Note: the PDK is modified. The flow below ran on IHP SG13G2 with a modified .lib file, in which the cells' delays, pin capacitances and power were randomly rescaled. The results are therefore not those of the original IHP SG13G2. The other PDK files (.lef, .gds, wire RC) are unchanged.

## src/rtl/tile_fetch_arbiter.sv

```systemverilog
// Tile-index RAM arbiter: prefetches the next block's tile code for the glyph
// pipeline and serves CPU reads/writes in the gaps between display fetches.
module tile_fetch_arbiter #(
    parameter int H_ACTIVE  = 640,
    parameter int V_ACTIVE  = 480,
    parameter int V_TOTAL   = 525,
    parameter int COLS      = 40,
    parameter int ROWS      = 30,
    parameter int FETCH_PIX = 8
) (
    input  logic        clk,
    input  logic        reset_n,
    input  logic        pixel_en,
    input  logic [9:0]  hCount,
    input  logic [9:0]  vCount,
    input  logic        cpu_req,
    input  logic        cpu_we,
    input  logic [10:0] cpu_addr,
    input  logic [7:0]  cpu_wdata,
    output logic        cpu_ack,
    output logic [7:0]  cpu_rdata,
    output logic [10:0] mem_addr,
    output logic        mem_we,
    output logic [7:0]  mem_wdata,
    input  logic [7:0]  mem_rdata,
    output logic [7:0]  tile_code,
    output logic        fetch_miss
);

    typedef enum logic [2:0] {
        IDLE, DISP_RD, DISP_CAP, CPU_RD, CPU_CAP, CPU_WR, CPU_NOP
    } state_t;

    state_t      state, state_nxt;
    logic        disp_pending, pending_nxt;
    logic [10:0] pend_addr, pend_addr_nxt;
    logic        next_valid, next_valid_nxt;
    logic [7:0]  tile_next, tile_next_nxt;
    logic [10:0] addr_nxt;
    logic        we_nxt;
    logic [7:0]  wdata_nxt;
    logic        ack_nxt;
    logic [7:0]  rdata_nxt;
    logic [7:0]  tile_code_nxt;
    logic        miss_nxt;

    logic [5:0]  col;
    logic        slot, boundary;
    logic [10:0] tgt_row, tgt_col, tgt_addr;

    assign col      = hCount[9:4];
    assign slot     = pixel_en && (hCount[3:0] == 4'(FETCH_PIX)) && (hCount < 10'(H_ACTIVE))
                      && ((vCount < 10'(V_ACTIVE)) || (col == 6'(COLS - 1)));
    assign boundary = pixel_en && (hCount[3:0] == 4'hF) && (hCount < 10'(H_ACTIVE));

    // Last column of a line prefetches column 0 of the row the next line draws;
    // the last visible line and the last frame line both wrap to row 0.
    always_comb begin
        if (col < 6'(COLS - 1)) begin
            tgt_col = {5'd0, col} + 11'd1;
            tgt_row = {6'd0, vCount[8:4]};
        end else begin
            tgt_col = '0;
            if ((vCount >= 10'(V_ACTIVE - 1)) || (vCount == 10'(V_TOTAL - 1)))
                tgt_row = '0;
            else
                tgt_row = ({1'b0, vCount} + 11'd1) >> 4;
        end
        tgt_addr = tgt_row * 11'(COLS) + tgt_col;
    end

    always_ff @(posedge clk) begin
        if (!reset_n) begin
            state        <= IDLE;
            disp_pending <= 1'b0;
            pend_addr    <= '0;
            next_valid   <= 1'b0;
            tile_next    <= '0;
            mem_addr     <= '0;
            mem_we       <= 1'b0;
            mem_wdata    <= '0;
            cpu_ack      <= 1'b0;
            cpu_rdata    <= '0;
            tile_code    <= '0;
            fetch_miss   <= 1'b0;
        end else begin
            state        <= state_nxt;
            disp_pending <= pending_nxt;
            pend_addr    <= pend_addr_nxt;
            next_valid   <= next_valid_nxt;
            tile_next    <= tile_next_nxt;
            mem_addr     <= addr_nxt;
            mem_we       <= we_nxt;
            mem_wdata    <= wdata_nxt;
            cpu_ack      <= ack_nxt;
            cpu_rdata    <= rdata_nxt;
            tile_code    <= tile_code_nxt;
            fetch_miss   <= miss_nxt;
        end
    end

    always_comb begin
        state_nxt      = state;
        pending_nxt    = disp_pending;
        pend_addr_nxt  = pend_addr;
        next_valid_nxt = next_valid;
        tile_next_nxt  = tile_next;
        addr_nxt       = mem_addr;
        we_nxt         = 1'b0;
        wdata_nxt      = mem_wdata;
        ack_nxt        = 1'b0;
        rdata_nxt      = cpu_rdata;
        tile_code_nxt  = tile_code;
        miss_nxt       = 1'b0;

        if (slot) begin
            pending_nxt   = 1'b1;
            pend_addr_nxt = tgt_addr;
        end

        if (boundary) begin
            if (next_valid) begin
                tile_code_nxt  = tile_next;
                next_valid_nxt = 1'b0;
            end else begin
                miss_nxt = 1'b1;
            end
        end

        case (state)
            IDLE: begin
                if (disp_pending || slot) begin
                    addr_nxt    = slot ? tgt_addr : pend_addr;
                    pending_nxt = 1'b0;
                    state_nxt   = DISP_RD;
                end else if (cpu_req && !cpu_ack) begin
                    // cpu_ack=1 marks the previous request's completion cycle
                    if (cpu_addr >= 11'(COLS * ROWS)) begin
                        state_nxt = CPU_NOP;
                    end else if (cpu_we) begin
                        addr_nxt  = cpu_addr;
                        wdata_nxt = cpu_wdata;
                        we_nxt    = 1'b1;
                        state_nxt = CPU_WR;
                    end else begin
                        addr_nxt  = cpu_addr;
                        state_nxt = CPU_RD;
                    end
                end
            end
            DISP_RD:  state_nxt = DISP_CAP;
            DISP_CAP: begin
                tile_next_nxt  = mem_rdata;
                next_valid_nxt = 1'b1;
                state_nxt      = IDLE;
            end
            CPU_RD:   state_nxt = CPU_CAP;
            CPU_CAP: begin
                rdata_nxt = mem_rdata;
                ack_nxt   = 1'b1;
                state_nxt = IDLE;
            end
            CPU_WR: begin
                ack_nxt   = 1'b1;
                state_nxt = IDLE;
            end
            CPU_NOP: begin
                rdata_nxt = '0;
                ack_nxt   = 1'b1;
                state_nxt = IDLE;
            end
            default:  state_nxt = IDLE;
        endcase
    end

endmodule

```

## config.mk

```make
export PLATFORM = ihp-sg13g2
export DESIGN_NAME = tile_fetch_arbiter
export DESIGN_NICKNAME = d
export VERILOG_FILES = /design/src/rtl/tile_fetch_arbiter.sv
export SDC_FILE = /design/constraint.sdc
export NUM_CORES = 1
export LEC_CHECK = 0
export BUFFER_PORTS_ARGS = -buffer_cell sg13g2_buf_2
export CAP_MARGIN = 20
export CORE_MARGIN = 22
export CORE_UTILIZATION = 35
export DETAILED_ROUTE_END_ITERATION = 10
export GPL_TIMING_DRIVEN = 0
export LIB_FILES = /design/modified/sg13g2_stdcell_typ_1p20V_25C.lib
export PLACE_DENSITY = 0.6
export SLEW_MARGIN = 20
export SYNTH_ARGS = -nofsm -noshare
export SYNTH_HDL_FRONTEND = slang
export SYNTH_SLANG_ARGS = --single-unit
```

## constraint.sdc

```tcl
create_clock -name clk -period 4.1 [get_ports clk]
set_input_delay 1.23 -clock clk [delete_from_list [all_inputs] [get_ports clk]]
set_output_delay 1.23 -clock clk [all_outputs]
set_load 0.1 [all_outputs]
```

## ihp-sg13g2_excerpts/config.mk

```make
# Some lines of ihp-sg13g2/config.mk
# A value set with ?= is a default, which the design's own settings replace.
export DONT_USE_CELLS += \
sg13g2_lgcp_1 \
sg13g2_sighold \
sg13g2_slgcp_1 \
sg13g2_dfrbp_2
export CORE_MARGIN ?= 17.5
export PLACE_DENSITY ?= 0.65
export MIN_ROUTING_LAYER    ?= Metal2
export MAX_ROUTING_LAYER    ?= Metal5
```

## ihp-sg13g2_excerpts/tech.lef

```lef
# Some lines of ihp-sg13g2/lef/sg13g2_tech.lef
LAYER Metal1
  TYPE ROUTING ;
  DIRECTION HORIZONTAL ;
  PITCH 0.42 ;
  WIDTH 0.16 ;
END Metal1
LAYER Metal2
  TYPE ROUTING ;
  DIRECTION VERTICAL ;
  PITCH 0.48 ;
  WIDTH 0.20 ;
END Metal2
LAYER Metal3
  TYPE ROUTING ;
  DIRECTION HORIZONTAL ;
  PITCH 0.42 ;
  WIDTH 0.20 ;
END Metal3
LAYER Metal4
  TYPE ROUTING ;
  DIRECTION VERTICAL ;
  PITCH 0.48 ;
  WIDTH 0.20 ;
END Metal4
LAYER Metal5
  TYPE ROUTING ;
  DIRECTION HORIZONTAL ;
  PITCH 0.42 ;
  WIDTH 0.20 ;
END Metal5
# Some lines of ihp-sg13g2/lef/sg13g2_stdcell.lef
SITE CoreSite
  CLASS CORE ;
  SIZE 0.48 BY 3.78 ;
END CoreSite
```

## ihp-sg13g2_excerpts/setRC.tcl

```tcl
# Some lines of ihp-sg13g2/setRC.tcl
# kohm/um and pF/um, for estimates until the routed wires are extracted.
set_layer_rc -layer Metal2 -resistance 2.53519E-03 -capacitance 1.69121E-04
set_layer_rc -layer Metal3 -resistance 1.54329E-03 -capacitance 1.82832E-04
set_layer_rc -layer Metal4 -resistance 6.31424E-04 -capacitance 1.66454E-04
set_layer_rc -layer Metal5 -resistance 6.84051E-04 -capacitance 8.57431E-05
set_wire_rc -signal -resistance 2.07259E-03 -capacitance 1.73072E-04
set_wire_rc -clock -resistance 2.48603E-03 -capacitance 1.44812E-04
```

## ihp-sg13g2_excerpts/modified/cells.lib

```liberty
/* Modified .lib (not the original IHP SG13G2 values) */
/* Excerpt of the modified library that the flow read. It holds, for a selection of cell families,
   the type with the most instances after synthesis (run 1). Some cells of the worst setup path
   after synthesis (run 1) are included. Some of that path's arcs have their delay table, with only
   the index points near the path's slews and loads. Of an arc's conditions, only those that set its
   delay on the path are kept. Further tables are examples, with their first few index points only.
   Everything else is left out. */
/* /design/modified/sg13g2_stdcell_typ_1p20V_25C.lib (modified) */
library (sg13g2_stdcell_typ_1p20V_25C) {
  delay_model : table_lookup;
  capacitive_load_unit (1,pf);
  leakage_power_unit : "1pW";
  time_unit : "1ns";
  voltage_unit : "1V";
  nom_voltage : 1.2;
  power_lut_template (POWER_7x7ds1) {
    variable_1 : input_transition_time;
    variable_2 : total_output_net_capacitance;
  }
  lu_table_template (TIMING_DELAY_7x7ds1) {
    variable_1 : input_net_transition;
    variable_2 : total_output_net_capacitance;
  }
  power_lut_template (passive_POWER_7x1ds1) {
    variable_1 : input_transition_time;
  }
  cell (sg13g2_a21oi_1) {
    area : 9.072;
    cell_leakage_power : 46.9356;
    pin (Y) {
      direction : "output";
      function : "!((A1*A2)+B1)";
      internal_power () {
        related_pin : "B1";
        rise_power (POWER_7x7ds1) {
          index_1 ("0.0186, 0.0966");
          index_2 ("0.001, 0.0234, 0.039");
          values ( \
            "0.00282212, 0.00338519, 0.00333325", \
            "0.00274732, 0.00307201, 0.00313245" \
          );
        }
      }
    }
    pin (A1) {
      direction : "input";
      capacitance : 0.00277281;
    }
    pin (A2) {
      direction : "input";
      capacitance : 0.00280553;
    }
    pin (B1) {
      direction : "input";
      capacitance : 0.00264803;
    }
  }
  cell (sg13g2_a21oi_2) {
    area : 14.5152;
    pin (Y) {
      direction : "output";
      function : "!((A1*A2)+B1)";
      timing () {
        related_pin : "A2";
        timing_sense : negative_unate;
        timing_type : combinational;
        cell_rise (TIMING_DELAY_7x7ds1) {
          index_1 ("0.0966, 0.174, 0.3294, 0.6408");
          index_2 ("0.001, 0.0468");
          values ( \
            "0.0761921, 0.21229", \
            "0.091699, 0.23929", \
            "0.111592, 0.286984", \
            "0.135184, 0.363233" \
          );
        }
      }
    }
    pin (A1) {
      direction : "input";
      capacitance : 0.005348;
    }
    pin (A2) {
      direction : "input";
      capacitance : 0.00559386;
    }
    pin (B1) {
      direction : "input";
      capacitance : 0.0051889;
    }
  }
  cell (sg13g2_and2_1) {
    area : 9.072;
    cell_leakage_power : 79.8138;
    pin (X) {
      direction : "output";
      function : "(A*B)";
      timing () {
        related_pin : "A";
        timing_sense : positive_unate;
        timing_type : combinational;
        cell_rise (TIMING_DELAY_7x7ds1) {
          index_1 ("0.0186, 0.0966");
          index_2 ("0.001, 0.0234");
          values ( \
            "0.053701, 0.109416", \
            "0.0797746, 0.136278" \
          );
        }
      }
    }
    pin (A) {
      direction : "input";
      capacitance : 0.00294937;
    }
    pin (B) {
      direction : "input";
      capacitance : 0.0029419;
    }
  }
  cell (sg13g2_buf_1) {
    area : 7.2576;
    cell_leakage_power : 45.23;
    pin (X) {
      direction : "output";
      function : "A";
    }
    pin (A) {
      direction : "input";
      capacitance : 0.00235393;
    }
  }
  cell (sg13g2_buf_8) {
    area : 23.5872;
    pin (X) {
      direction : "output";
      function : "A";
      timing () {
        related_pin : "A";
        timing_sense : positive_unate;
        timing_type : combinational;
        cell_rise (TIMING_DELAY_7x7ds1) {
          index_1 ("0.0186, 0.0966, 0.174");
          index_2 ("0.001, 0.1872");
          values ( \
            "0.054753, 0.126137", \
            "0.0918049, 0.164341", \
            "0.11591, 0.190371" \
          );
        }
      }
    }
    pin (A) {
      direction : "input";
      capacitance : 0.00890841;
    }
  }
  cell (sg13g2_dfrbpq_1) {
    area : 48.9888;
    cell_leakage_power : 367.572;
    pin (Q) {
      direction : "output";
      function : "IQ";
      timing () {
        related_pin : "CLK";
        timing_sense : non_unate;
        timing_type : rising_edge;
        cell_rise (TIMING_DELAY_7x7ds1) {
          index_1 ("0.0186, 0.0966");
          index_2 ("0.001, 0.0234, 0.039");
          values ( \
            "0.200079, 0.283592, 0.339036", \
            "0.24817, 0.332419, 0.388012" \
          );
        }
      }
    }
    pin (CLK) {
      direction : "input";
      capacitance : 0.00312974;
      internal_power () {
        rise_power (passive_POWER_7x1ds1) {
          index_1 ("0.0186, 0.0966, 0.174");
          values ( \
            "0.0104945, 0.0101275, 0.0101526" \
          );
        }
      }
    }
    pin (D) {
      direction : "input";
      capacitance : 0.00160417;
    }
    pin (RESET_B) {
      direction : "input";
      capacitance : 0.00574793;
    }
    ff (IQ,IQN) {
      clear : "RESET_B'";
      clocked_on : "CLK";
      next_state : "D";
    }
  }
  cell (sg13g2_inv_1) {
    area : 5.4432;
    cell_leakage_power : 35.9118;
    pin (Y) {
      direction : "output";
      function : "!(A)";
      timing () {
        related_pin : "A";
        timing_sense : negative_unate;
        timing_type : combinational;
        cell_rise (TIMING_DELAY_7x7ds1) {
          index_1 ("0.0186, 0.0966");
          index_2 ("0.001, 0.0234, 0.039");
          values ( \
            "0.0224155, 0.0925376, 0.139669", \
            "0.0434184, 0.138843, 0.187853" \
          );
        }
      }
    }
    pin (A) {
      direction : "input";
      capacitance : 0.00341227;
    }
  }
  cell (sg13g2_mux2_1) {
    area : 18.144;
    cell_leakage_power : 100.999;
    pin (X) {
      direction : "output";
      function : "(!S*A0)+(S*A1)";
      timing () {
        related_pin : "S";
        timing_sense : negative_unate;
        timing_type : combinational;
        when : "(A0 * !A1)";
        cell_fall (TIMING_DELAY_7x7ds1) {
          index_1 ("0.0186, 0.0966");
          index_2 ("0.001, 0.0234");
          values ( \
            "0.108113, 0.159654", \
            "0.134154, 0.185638" \
          );
        }
      }
      internal_power () {
        related_pin : "S";
        rise_power (POWER_7x7ds1) {
          index_1 ("0.0186, 0.0966");
          index_2 ("0.001, 0.0234, 0.039");
          values ( \
            "0.0084414, 0.00879535, 0.00882093", \
            "0.00835645, 0.00869246, 0.00874677" \
          );
        }
      }
    }
    pin (A0) {
      direction : "input";
      capacitance : 0.00278055;
    }
    pin (A1) {
      direction : "input";
      capacitance : 0.00288461;
    }
    pin (S) {
      direction : "input";
      capacitance : 0.00505031;
    }
  }
  cell (sg13g2_nand2_1) {
    area : 7.2576;
    cell_leakage_power : 34.1232;
    pin (Y) {
      direction : "output";
      function : "!(A*B)";
    }
    pin (A) {
      direction : "input";
      capacitance : 0.00395372;
    }
    pin (B) {
      direction : "input";
      capacitance : 0.00408002;
    }
  }
  cell (sg13g2_nand4_1) {
    area : 10.8864;
    pin (Y) {
      direction : "output";
      function : "!(A*B*C*D)";
      timing () {
        related_pin : "A";
        timing_sense : negative_unate;
        timing_type : combinational;
        cell_fall (TIMING_DELAY_7x7ds1) {
          index_1 ("0.0186, 0.0966, 0.174");
          index_2 ("0.001, 0.0234, 0.039");
          values ( \
            "0.0508566, 0.210227, 0.319256", \
            "0.0741226, 0.239856, 0.349294", \
            "0.0905157, 0.269443, 0.37957" \
          );
        }
      }
    }
    pin (A) {
      direction : "input";
      capacitance : 0.00393331;
    }
    pin (B) {
      direction : "input";
      capacitance : 0.00412417;
    }
    pin (C) {
      direction : "input";
      capacitance : 0.00414983;
    }
    pin (D) {
      direction : "input";
      capacitance : 0.0041091;
    }
  }
  cell (sg13g2_nor2_1) {
    area : 7.2576;
    cell_leakage_power : 44.7787;
    pin (Y) {
      direction : "output";
      function : "!(A+B)";
      timing () {
        related_pin : "A";
        timing_sense : negative_unate;
        timing_type : combinational;
        cell_fall (TIMING_DELAY_7x7ds1) {
          index_1 ("0.0186, 0.0966, 0.174");
          index_2 ("0.001, 0.0234, 0.039");
          values ( \
            "0.0314337, 0.0958244, 0.139071", \
            "0.0642959, 0.154059, 0.20053", \
            "0.0831411, 0.198306, 0.252564" \
          );
        }
      }
    }
    pin (A) {
      direction : "input";
      capacitance : 0.00304068;
    }
    pin (B) {
      direction : "input";
      capacitance : 0.00291906;
    }
  }
  cell (sg13g2_o21ai_1) {
    area : 9.072;
    cell_leakage_power : 50.656;
    pin (Y) {
      direction : "output";
      function : "!((A1+A2)*B1)";
      timing () {
        related_pin : "A1";
        timing_sense : negative_unate;
        timing_type : combinational;
        cell_rise (TIMING_DELAY_7x7ds1) {
          index_1 ("0.0186, 0.0966, 0.174");
          index_2 ("0.001, 0.0234, 0.039");
          values ( \
            "0.0501311, 0.16772, 0.248238", \
            "0.0715112, 0.192024, 0.272754", \
            "0.085413, 0.212824, 0.293849" \
          );
        }
      }
    }
    pin (A1) {
      direction : "input";
      capacitance : 0.00330412;
    }
    pin (A2) {
      direction : "input";
      capacitance : 0.00327379;
    }
    pin (B1) {
      direction : "input";
      capacitance : 0.00314544;
    }
  }
  cell (sg13g2_or2_1) {
    area : 9.072;
    cell_leakage_power : 65.4901;
    pin (X) {
      direction : "output";
      function : "(A+B)";
    }
    pin (A) {
      direction : "input";
      capacitance : 0.00308594;
    }
    pin (B) {
      direction : "input";
      capacitance : 0.0028714;
    }
  }
  cell (sg13g2_or4_1) {
    area : 14.5152;
    pin (X) {
      direction : "output";
      function : "(A+B+C+D)";
      timing () {
        related_pin : "D";
        timing_sense : positive_unate;
        timing_type : combinational;
        cell_fall (TIMING_DELAY_7x7ds1) {
          index_1 ("0.0186, 0.0966");
          index_2 ("0.001, 0.0234");
          values ( \
            "0.199818, 0.322963", \
            "0.236538, 0.360186" \
          );
        }
      }
    }
    pin (A) {
      direction : "input";
      capacitance : 0.00323481;
    }
    pin (B) {
      direction : "input";
      capacitance : 0.00312144;
    }
    pin (C) {
      direction : "input";
      capacitance : 0.00308049;
    }
    pin (D) {
      direction : "input";
      capacitance : 0.00297786;
    }
  }
  cell (sg13g2_tiehi) {
    area : 7.2576;
    cell_leakage_power : 28.4524;
    pin (L_HI) {
      direction : "output";
      function : "1";
    }
  }
  cell (sg13g2_xnor2_1) {
    area : 14.5152;
    cell_leakage_power : 157.761;
    pin (Y) {
      direction : "output";
      function : "!(A^B)";
      timing () {
        related_pin : "B";
        timing_sense : positive_unate;
        timing_type : combinational;
        when : "A";
        cell_fall (TIMING_DELAY_7x7ds1) {
          index_1 ("0.0186, 0.0966, 0.174");
          index_2 ("0.001, 0.0234");
          values ( \
            "0.0942413, 0.213779", \
            "0.136185, 0.258884", \
            "0.16342, 0.287634" \
          );
        }
      }
    }
    pin (A) {
      direction : "input";
      capacitance : 0.00719589;
    }
    pin (B) {
      direction : "input";
      capacitance : 0.00651304;
    }
  }
}
```

The following results are with the modified .lib, not the original.
* Use of the excerpt's cells after synthesis (run 1)
Instances and area:
- dfrbpq_1 | count 62, total area 3037.3 µm²
- nor2_1 | count 57, total area 413.7 µm²
- a21oi_1 | count 50, total area 453.6 µm²
- nand2_1 | count 38, total area 275.8 µm²
- o21ai_1 | count 37, total area 335.7 µm²
- buf_1 | count 28, total area 203.2 µm²
- and2_1 | count 24, total area 217.7 µm²
- mux2_1 | count 23, total area 417.3 µm²
- inv_1 | count 15, total area 81.6 µm²
- nand4_1 | count 9, total area 98.0 µm²
- xnor2_1 | count 5, total area 72.6 µm²
- or2_1 | count 5, total area 45.4 µm²
- buf_8 | count 1, total area 23.6 µm²
- a21oi_2 | count 1, total area 14.5 µm²
- or4_1 | count 1, total area 14.5 µm²
- tiehi | count 1, total area 7.3 µm²
- other types (19) | count 107, total area 1122.9 µm²
- all cells | count 464, total area 6834.7 µm²

* Worst setup path after synthesis (run 1), arc by arc
No wires, ideal clock.
Start of the path: path type input port to flip-flop, arrival at the input port 1.2300 ns
Arc by arc:
- buf_8 | timing arc A to X, edge in and out rise to rise, input slew 0.0000 ns, load 0.0267 pF, arc delay 0.0557 ns, arrival at the output 1.2857 ns
- nand4_1 | timing arc A to Y, edge in and out rise to fall, input slew 0.0254 ns, load 0.0184 pF, arc delay 0.1768 ns, arrival at the output 1.4625 ns
- a21oi_2 | timing arc A2 to Y, edge in and out fall to rise, input slew 0.2060 ns, load 0.0091 pF, arc delay 0.1229 ns, arrival at the output 1.5855 ns
- mux2_1 | timing arc S to X, edge in and out rise to fall, input slew 0.0911 ns, load 0.0065 pF, arc delay 0.1449 ns, arrival at the output 1.7304 ns
- xnor2_1 | timing arc B to Y, edge in and out fall to fall, input slew 0.0357 ns, load 0.0059 pF, arc delay 0.1297 ns, arrival at the output 1.8601 ns
- or2_1 | timing arc B to X, edge in and out fall to fall, input slew 0.0780 ns, load 0.0125 pF, arc delay 0.2045 ns, arrival at the output 2.0646 ns
- or4_1 | timing arc D to X, edge in and out fall to fall, input slew 0.0798 ns, load 0.0037 pF, arc delay 0.2434 ns, arrival at the output 2.3080 ns
- buf_4 | timing arc A to X, edge in and out fall to fall, input slew 0.0630 ns, load 0.0181 pF, arc delay 0.0937 ns, arrival at the output 2.4018 ns
- or3_1 | timing arc C to X, edge in and out fall to fall, input slew 0.0296 ns, load 0.0028 pF, arc delay 0.1742 ns, arrival at the output 2.5760 ns
- a21oi_1 | timing arc A1 to Y, edge in and out fall to rise, input slew 0.0486 ns, load 0.0064 pF, arc delay 0.0866 ns, arrival at the output 2.6626 ns
- nor2_1 | timing arc A to Y, edge in and out rise to fall, input slew 0.0888 ns, load 0.0016 pF, arc delay 0.0634 ns, arrival at the output 2.7259 ns
End of the path: arrival 2.7259 ns, data required time 3.9411 ns, setup slack 1.2152 ns

The following results are with the modified .lib, not the original.
==> results.txt, run 1 <==
Outcome = finished with violations
Failing checks = fanout limit
Final hold violations = 0
Fin Hold WS = 0.343 ns
WL Metal2 = 8650 um
Fmax = 326 MHz
Worst reg2reg path depth = 10
Final core utilization = 47.4%
Hold path start = mem_addr[7]
Post-synth top flop = dfrbpq_1
Worst r2r src = disp_pending
Post-CTS setup buffers = 0
RSZ-0062 raised after global routing = false
Vias in the first global route = 3817
Antenna violations before repair = 0
Worst reg2reg setup slack = 2.39 ns
Clk slew on worst S/H paths = 0.03 ns
Port-buffer cells = 83
DRC errors left = 0
Synth top area share = 44.4%
P_leak = 330 nW
MaxCap Viol Count = 0
Distinct cells, synth = 35
Layout Area Growth over Synthesis = 31.4%
Final net count = 705
Final Non-Filler Cells = 653
Initial Utilization = 36.1%
Die Y = 184 um
Clock Skew = 0.0144 ns
Top layer in use = Metal5
Average cell area after synthesis = 14.7 sq um
Req. time, crit path = 4.23 ns
Gpl congestion = 0.534
I/O pins = 90
Register bit total from synthesis = 62
Seq/Total Area, Yosys = 44.4%
CTS tree = built
Dpl hpwl = 13500 um
Register Area = 3040 sq um
Diode count = 0
Die W = 184 um
Startpoint types = primary input
HP Class = reg -> reg
Power Total = 2.09 mW
Crit path DAT = 3.20 ns
Cell area power density = 233 nW/um^2
Metal4 Wirelength = 436 um
Fill count = 1163
Clk Latency, worst-skew pair = 0.30 ns
First-pass GRT wire length = 26200 um
Layout cell share with drive strength beyond 1 = 18.2%
GRT Residual Overflow = 0
Worst-margin pin slew = 0.322 ns
Post-DRT Antenna Nets = 0
Max Slew Vio Count = 0
CTS max path bufs = 2
Peak VDD IR = 0.00433 V
Well Taps = 0
Relative slew slack = 87.2%
Vias = 3690
Netlist Area Pre-Place = 6830 sq um
CTS Sinks = 62
CTS Root Cell = buf_8
Multi-input combinational cell area = 3350 sq um
Crit end category = flop
Post_cts resized = 0
DR pass1 iterations = 4
Via/cell ratio = 5.65
Max-fanout violation count = 1
Die area = 33800 sq um
Largest net degree at the start of global routing = 17
Min cycle time layout = 3.07 ns
Area leader, netlist = dfrbpq_1
Synth warnings = 1
Core footprint = 18900 sq um
Post-CTS Hold Buffers = 0
Tcrit/Tclk final = 74.8%
Placed Instances = 634
CTS Buf Count = 17
RR Endpoint = mem_addr[2]
Gr usage total = 6.88%
Count of endpoints failing setup in the final report = 0
Worst Path Max Fanout = 8
Site Rows = 36
WL/cell = 25.7 um
Kind of critical path = in -> reg
Post-Synthesis Cells = 464
H-tree Lvls = 4
Metal3 wire length = 7650 um
Main area contributors after synthesis = dfrbpq_1, a21oi_1, mux2_1
Hold Path Sink = mem_addr[7]
1st-iter DRT viols = 191
Final wirelength = 16800 um
TNS Setup = 0 ns
Worst hold stages = 2
==> cell usage after synthesis, types with 5 or more instances <==
cell      number
a21oi_1       50
nor2_1        57
nand2b_1      10
nand3_1       13
inv_1         15
buf_2         10
a22oi_1        5
dfrbpq_1      62
mux2_1        23
buf_1         28
and2_1        24
nor3_1        24
nand2_1       38
nand4_1        9
or2_1          5
xnor2_1        5
nor4_1         6
nor2b_1       11
o21ai_1       37
==> metrics by stage <==
step,area [sq um],setup WS [ns]
5_1_grt,8980,0.837
3_5_place_dp,8220,0.759
4_1_cts,8980,1.06
6_report,8980,1.03
2_1_floorplan,7280,1.22
3_3_place_gp,8030,0.945
==> worst max-delay path by stage <==
stage | start | end | slack, ns
final | vCount[1] | pend_addr[9] | 1.03
after global routing | vCount[5] | mem_addr[8] | 0.84
after CTS | vCount[5] | mem_addr[8] | 1.06
after detailed placement | vCount[5] | mem_addr[2] | 0.76
after global placement | vCount[1] | mem_addr[8] | 0.95
after floorplan | hCount[9] | pend_addr[9] | 1.22
==> cell type report <==
| type | count | area share, % |
|---|---|---|
| clock buffers | 17 | 8.35 |
| clock inverters | 2 | 0.121 |
| flip-flops and latches | 62 | 33.8 |
| tie cells | 62 | 5.01 |
| inverters | 16 | 0.990 |
| repair buffers | 109 | 10.5 |
| multi-input cells | 344 | 37.4 |
| plain buffers | 41 | 3.86 |
==> worst max-delay path: stages <==
cell and delay (ns):
buf_2 0.06, nand4_1 0.29, a21oi_2 0.14, buf_4 0.13
buf_1 0.18, nand4_1 0.16, nand4_1 0.08, a221oi_1 0.11
or4_1 0.33, buf_4 0.10, or3_1 0.19, a21oi_1 0.12
nor2_1 0.08
==> logic make-up (layout without fill, tap and decap cells) <==
family,Yosys count,count (layout),share of synthesized area (%)
AO/OA/AOI/OAI,101,101,14.1
XOR/XNOR,8,8,1.70
buffers and inverters,57,185,6.37
flip-flops,62,62,44.4
multiplexers,23,23,6.11
other,1,62,0.106
AND/OR/NAND/NOR,212,212,27.1
==> layout by cell type, fill, tap and decap left out, types with 16 or more instances in the layout <==
master and n:
nor2_1 57, buf_16 16, nor3_1 24, o21ai_1 37
buf_1 54, buf_2 93, dfrbpq_1 62, nand2_1 38
and2_1 24, mux2_1 23, a21oi_1 50, tiehi 62
inv_1 17
==> state kept, by name, summed over array words and instances, names as in the netlist <==
signal and count:
disp_pending 1, fetch_miss 1, cpu_rdata 8, next_valid 1, state 3, mem_wdata 8, mem_addr 11, pend_addr 11
tile_code 8, cpu_ack 1, mem_we 1, tile_next 8
==> report_power, final <==
part,internal (mW),switching [mW]
Combinational,0.0934,0.181
Sequential,0.819,0.0107
Clock,0.748,0.241
Total,1.66,0.432
==> routing by layer <==
layer   GRT usage [%]  vias up
Metal1              -     1952
Metal2           17.0     1647
Metal3           11.2       89
Metal4              0        2
Metal5              0        -
Power figures use the tool's default switching activity.
==> inputs of run 2 (changes only) <==
Settings changed: ABC_AREA set to 1, PLACE_DENSITY 0.6 to 0.63.
Clock period 4.1 ns to 2.8 ns, I/O delays scaled along.
The following results are with the modified .lib, not the original.
==> run 2 against run 1 <==
  * The run still ends with fanout limit unresolved
  * First-iteration DRC count down 48%
  * Design area is 11% lower
  * Largest power group is now registers
  * Core utilization decreased by 2.0 points
  * Total power increased by 20%
  * Setup slack got worse by 0.66 ns
  * Sequential cell count is the same
  * Die area decreased by 6.9%
  * Routed wire length is 18% lower
  * Via count decreased by 13%
==> results.txt, run 2 <==
Kind of critical path = in -> reg
Seq/Total Area, Yosys = 48.9%
Worst Path Max Fanout = 8
Clock Skew = 0.00578 ns
Main area contributors after synthesis = dfrbpq_1, o21ai_1, a21oi_1
Dpl hpwl = 11400 um
Die area = 31400 sq um
Power Total = 2.51 mW
Fin Hold WS = 0.349 ns
GRT Residual Overflow = 0
Layout Area Growth over Synthesis = 28.4%
Relative slew slack = 72.5%
Count leader, synth = inv_1
Peak VDD IR = 0.00567 V
Crit-path cells = buf_2 -> nand3_1 -> o21ai_1 -> buf_4 -> nand2_1 -> o21ai_1 -> and2_2 -> nand3_1 -> o21ai_1 -> nand2_2 -> nand2_2 -> nand3_1 -> o21ai_1 -> nand2_1 -> a21oi_2 -> o21ai_1 -> a21oi_2
CTS Root Cell = buf_4
Sw power = 0.595 mW
Layout cell share with drive strength beyond 1 = 19.6%
Clk pwr share = 32.6%
Critical path's top delay family = simple AND/OR/NAND/NOR gates
Antenna violations before repair = 0
Gpl congestion = 0.538
Worst path bufs/invs = 2
Gate power share = 17.8%
Main combinational cell family by area after synthesis = compound AO/OA/AOI/OAI gates
Sequential power share = 49.6%
Area leader, netlist = dfrbpq_1
TNS Setup = 0 ns
Post-synthesis mux area share = 0%
Fin worst setup slack = 0.373 ns
Simple-Gate Fraction of Synth Area = 19.4%
Synth warnings = 1
Compound-Gate Fraction of Synth Area = 20.6%
Placed inst area = 7580 sq um
CTS Buf Count = 17
RSZ-0062 raised after global routing = false
CTS max path bufs = 2
Final core utilization = 45.4%
Final hold violations = 0
Fill count = 1119
Average cell area after synthesis = 14.0 sq um
Multi-input combinational cell area = 2530 sq um
Final net count = 681
Clk slew on worst S/H paths = 0.03 ns
Max Slew Vio Count = 0
Max-fanout violation count = 1
Die W = 177 um
I/O pins = 90
Site Rows = 35
Post-CTS setup buffers = 0
Post-DRT Antenna Nets = 0
WL/cell = 21.8 um
Final wirelength = 13700 um
Count of endpoints failing setup in the final report = 0
Post-CTS Hold Buffers = 0
1st-iter DRT viols = 99
Vias in the first global route = 3340
Port-buffer cells = 88
Worst-margin pin slew = 0.689 ns
Final Non-Filler Cells = 629
Failing checks = fanout limit
Most frequent CP cell = o21ai_1
Outcome = finished with violations
Most frequent cells in the layout = buf_2, inv_1, o21ai_1
Register bit total from synthesis = 62
Post_cts resized = 0
Cell area power density = 315 nW/um^2
Gr usage total = 6.01%
Distinct cells, synth = 28
Post-Synthesis Cells = 444
Switching Share = 23.7%
Most common cell after layout, fill and taps aside = buf_2
DRC errors left = 0
Worst slack at placement = 0.0477 ns
CTS Sinks = 62
Via/cell ratio = 5.09
Commonest cells in the synthesized netlist = inv_1, o21ai_1, nand2_1
CP max stage delay = 0.22 ns
Synth top area share = 48.9%
Fmax = 412 MHz
HP Class = reg -> reg
Crit path DAT = 2.60 ns
Clk Latency, worst-skew pair = 0.33 ns
DR pass1 iterations = 6
Tcrit/Tclk final = 86.7%
Netlist Area Pre-Place = 6210 sq um
P_leak = 311 nW
Crit end category = flop
Req. time, crit path = 2.97 ns
Well Taps = 0
Post-synth top flop = dfrbpq_1
H-tree Lvls = 4
Internal Power = 1.92 mW
CTS tree = built
Top flop regs = mem_addr: 11 flops, pend_addr: 11 flops
Register Area = 3040 sq um
Placed Instances = 610
Post-synthesis xor/xnor area fraction = 0.701%
Diode count = 0
CP max stage cell = o21ai_1
Vias = 3203
Die Y = 177 um
Startpoint types = primary input
Initial Utilization = 35.3%
First-pass GRT wire length = 21200 um
Largest net degree at the start of global routing = 17
Final instance area = 7980 sq um
MaxCap Viol Count = 0
Core footprint = 17600 sq um
Min cycle time layout = 2.43 ns
-- run 2: final timing paths --
| kind | from | end | slack (ns) | cells past startpoint |
|---|---|---|---|---|
| worst min-delay path | tile_code[7] | tile_code[7] | 0.35 | 2 |
| worst max-delay path | hCount[4] | mem_addr[10] | 0.37 | 17 |
| worst max register to register | state[1] | tile_next[0] | 1.00 | 7 |
| worst min register to register | tile_code[7] | tile_code[7] | 0.35 | 2 |
-- run 2: kinds of logic (layout without fill, tap and decap cells) --
family / Yosys count / after routing
AND/OR/NAND/NOR: 145 / 145
AO/OA/AOI/OAI: 137 / 137
buffers and inverters: 96 / 220
flip-flops: 62 / 62
XOR/XNOR: 3 / 3
other: 1 / 62
-- run 2: power by group through the flow --
stage	combinational, mW	sequential [mW]	clock, mW
2_1_floorplan	0.183	1.40	0
3_5_place_dp	0.448	1.26	0
4_1_cts	0.450	1.25	0.838
5_1_grt	0.486	1.25	0.871
3_3_place_gp	0.434	1.26	0
6_report	0.447	1.25	0.818
-- run 2: worst min-delay path, cell delays in order (launching register included) --
cell and delay [ns]:
dfrbpq_1 0.23, inv_1 0.04, a21oi_1 0.05
-- run 2: per-layer routing --
layer   GRT usage (%)  routed length [um]  vias to the layer above
Metal1              -                   -                     1806
Metal2           14.8                7350                     1375
Metal3           9.80                6270                       22
Metal4              0                  69                        0
Metal5              0                   0                        -
-- run 2: cell type report --
type | count | area share [%]
multi-input combinational | 285 | 31.7
clock inverter | 2 | 0.136
timing repair buffer | 105 | 11.5
tie | 62 | 5.64
sequential | 62 | 38.1
clock buffer | 17 | 4.91
inverter | 76 | 5.21
buffer | 20 | 2.80
==> inputs of run 3 (changes only) <==
Settings changed: BUFFER_PORTS_ARGS -buffer_cell sg13g2_buf_2 to unset, CORE_ASPECT_RATIO set to 2, CORE_UTILIZATION 35 to 30, DONT_BUFFER_PORTS set to 1, PLACE_DENSITY 0.63 to 0.51.
The following results are with the modified .lib, not the original.
==> run 3 against run 2 <==
  * The flow still finishes with violations (fanout limit)
  * Design area down 5.5%
  * Clock power is 76% higher
  * Sequential power rose by 12%
  * Sequential share of layout area rose by 2.2 points
  * Total power rose by 23%
  * Global-route usage shrank 0.14 points
  * Worst hold slack improved by 0.012 ns
  * Non-clock buffer count shrank 88
==> results.txt, run 3 (synthesized netlist as in run 2, its figures left out) <==
Outcome = finished with violations
Failing checks = fanout limit
Crit-path cells = o21ai_1 -> o21ai_1 -> buf_4 -> nand2_1 -> nor2b_2 -> nand3_1 -> o21ai_1 -> nand2_2 -> nand2_2 -> nand3_1 -> o21ai_1 -> nand2_1 -> a21oi_2 -> o21ai_1 -> a21oi_2
Clk Latency, worst-skew pair = 0.29 ns
Initial Utilization = 30.6%
Critical path's top delay family = compound AO/OA/AOI/OAI gates
Die area = 36100 sq um
Metal4 Wirelength = 652 um
Clk slew on worst S/H paths = 0.03 ns
Most frequent CP cell = o21ai_1
Top flop regs = mem_addr: 11 flops, pend_addr: 11 flops
Gpl congestion = 0.534
WL Metal2 = 8190 um
Startpoint types = primary input
CTS Root Cell = buf_8
DR pass1 iterations = 4
Worst path bufs/invs = 1
Post-CTS setup buffers = 0
HP Class = reg -> reg
Kind of critical path = in -> reg
Hold path start = tile_next[5]
Clock Skew = 0.00506 ns
Gr usage total = 5.87%
Dpl hpwl = 12600 um
P_leak = 408 nW
Tcrit/Tclk final = 86.9%
Count of endpoints failing setup in the final report = 0
Crit end category = flop
Most common cell after layout, fill and taps aside = inv_1
Final wirelength = 14900 um
CP max stage delay = 0.22 ns
Well Taps = 0
Max Slew Vio Count = 0
Layout cell share with drive strength beyond 1 = 6.47%
Post_cts resized = 0
I/O pins = 90
Power Total = 3.08 mW
Vias in the first global route = 2998
MaxCap Viol Count = 0
Placed inst area = 6770 sq um
CP max stage cell = o21ai_1
WL/cell = 27.5 um
Largest net degree at the start of global routing = 17
Final net count = 593
Final instance area = 7540 sq um
Cell area power density = 409 nW/um^2
RR Endpoint = mem_addr[10]
Worst reg2reg setup slack = 0.84 ns
CTS max path bufs = 2
Register Area = 3040 sq um
TNS Setup = 0 ns
Fill count = 1340
Peak VDD IR = 0.00314 V
Relative slew slack = 69.6%
Final hold violations = 0
Antenna violations before repair = 0
CTS Sinks = 62
Vias = 3059
CTS Buf Count = 17
Post-DRT Antenna Nets = 0
Worst hold stages = 2
Layout Area Growth over Synthesis = 21.3%
Diode count = 0
Hold Path Sink = tile_next[5]
Fmax = 411 MHz
Worst reg2reg path depth = 8
CTS tree = built
RSZ-0062 raised after global routing = false
Worst-margin pin slew = 0.762 ns
Req. time, crit path = 2.93 ns
Crit path DAT = 2.56 ns
GRT Residual Overflow = 0
Port-buffer cells = 0
Worst r2r src = cpu_ack
Worst Path Max Fanout = 8
DRC errors left = 0
Core footprint = 20300 sq um
Die Y = 248 um
H-tree Lvls = 4
Fin Hold WS = 0.360 ns
Die W = 146 um
Most frequent cells in the layout = inv_1, o21ai_1, nand2_1
Via/cell ratio = 5.65
First-pass GRT wire length = 22100 um
Post-CTS Hold Buffers = 0
Metal3 wire length = 6040 um
Multi-input combinational cell area = 2530 sq um
Site Rows = 53
Max-fanout violation count = 1
Min cycle time layout = 2.43 ns
1st-iter DRT viols = 188
## run 3: cell count changes in the layout (fill, tap and decap cells not counted), sizes merged
cell,before,now
buf,142,54
## run 3: worst max path at each step
stage | start | to | slack, ns | cells past startpoint
after floorplan | hCount[6] | mem_addr[10] | 0.38 | 16
after global placement | hCount[7] | mem_addr[10] | 0.08 | 15
after detailed placement | hCount[7] | mem_addr[10] | 0.04 | 15
after CTS | hCount[7] | mem_addr[10] | 0.35 | 15
after global routing | hCount[7] | mem_addr[1] | 0.17 | 12
final | hCount[7] | mem_addr[10] | 0.37 | 15
## run 3: layout make-up
class	instances	area share, %
flip-flops and latches	62	40.3
multi-input cells	285	33.6
clock buffers	17	9.94
tie cells	62	5.97
inverters	76	5.51
plain buffers	20	2.96
repair buffers	17	1.64
clock inverters	2	0.144
## run 3: layer usage
layer / track usage, % / part of all wire [%]
Metal2: 16.1 / 55
Metal3: 8.35 / 41
Metal4: 0 / 4.4
Metal5: 0 / 0.020
## run 3: metrics by stage
| step | instances | util [%] | setup WS, ns |
|---|---|---|---|
| floorplan | 505 | - | 0.381 |
| global placement | 505 | 32.8 | 0.0768 |
| detailed placement | 521 | 33.4 | 0.0393 |
| CTS | 540 | 37.1 | 0.351 |
| global route | 541 | 37.2 | 0.166 |
| finish | 541 | 37.2 | 0.367 |
## run 3: report_power, final
part,internal (mW),switching [mW]
Sequential,1.23,0.175
Combinational,0.0917,0.149
Clock,1.09,0.346
Total,2.41,0.669
## run 3: worst reg2reg max path, stage by stage, from the launching register on
cell      delay (ns)
dfrbpq_1        0.60
nor2b_1         0.27
and2_1          0.11
o21ai_1         0.09
buf_1           0.15
buf_4           0.14
buf_1           0.24
nand2_1         0.10
a21oi_2         0.08
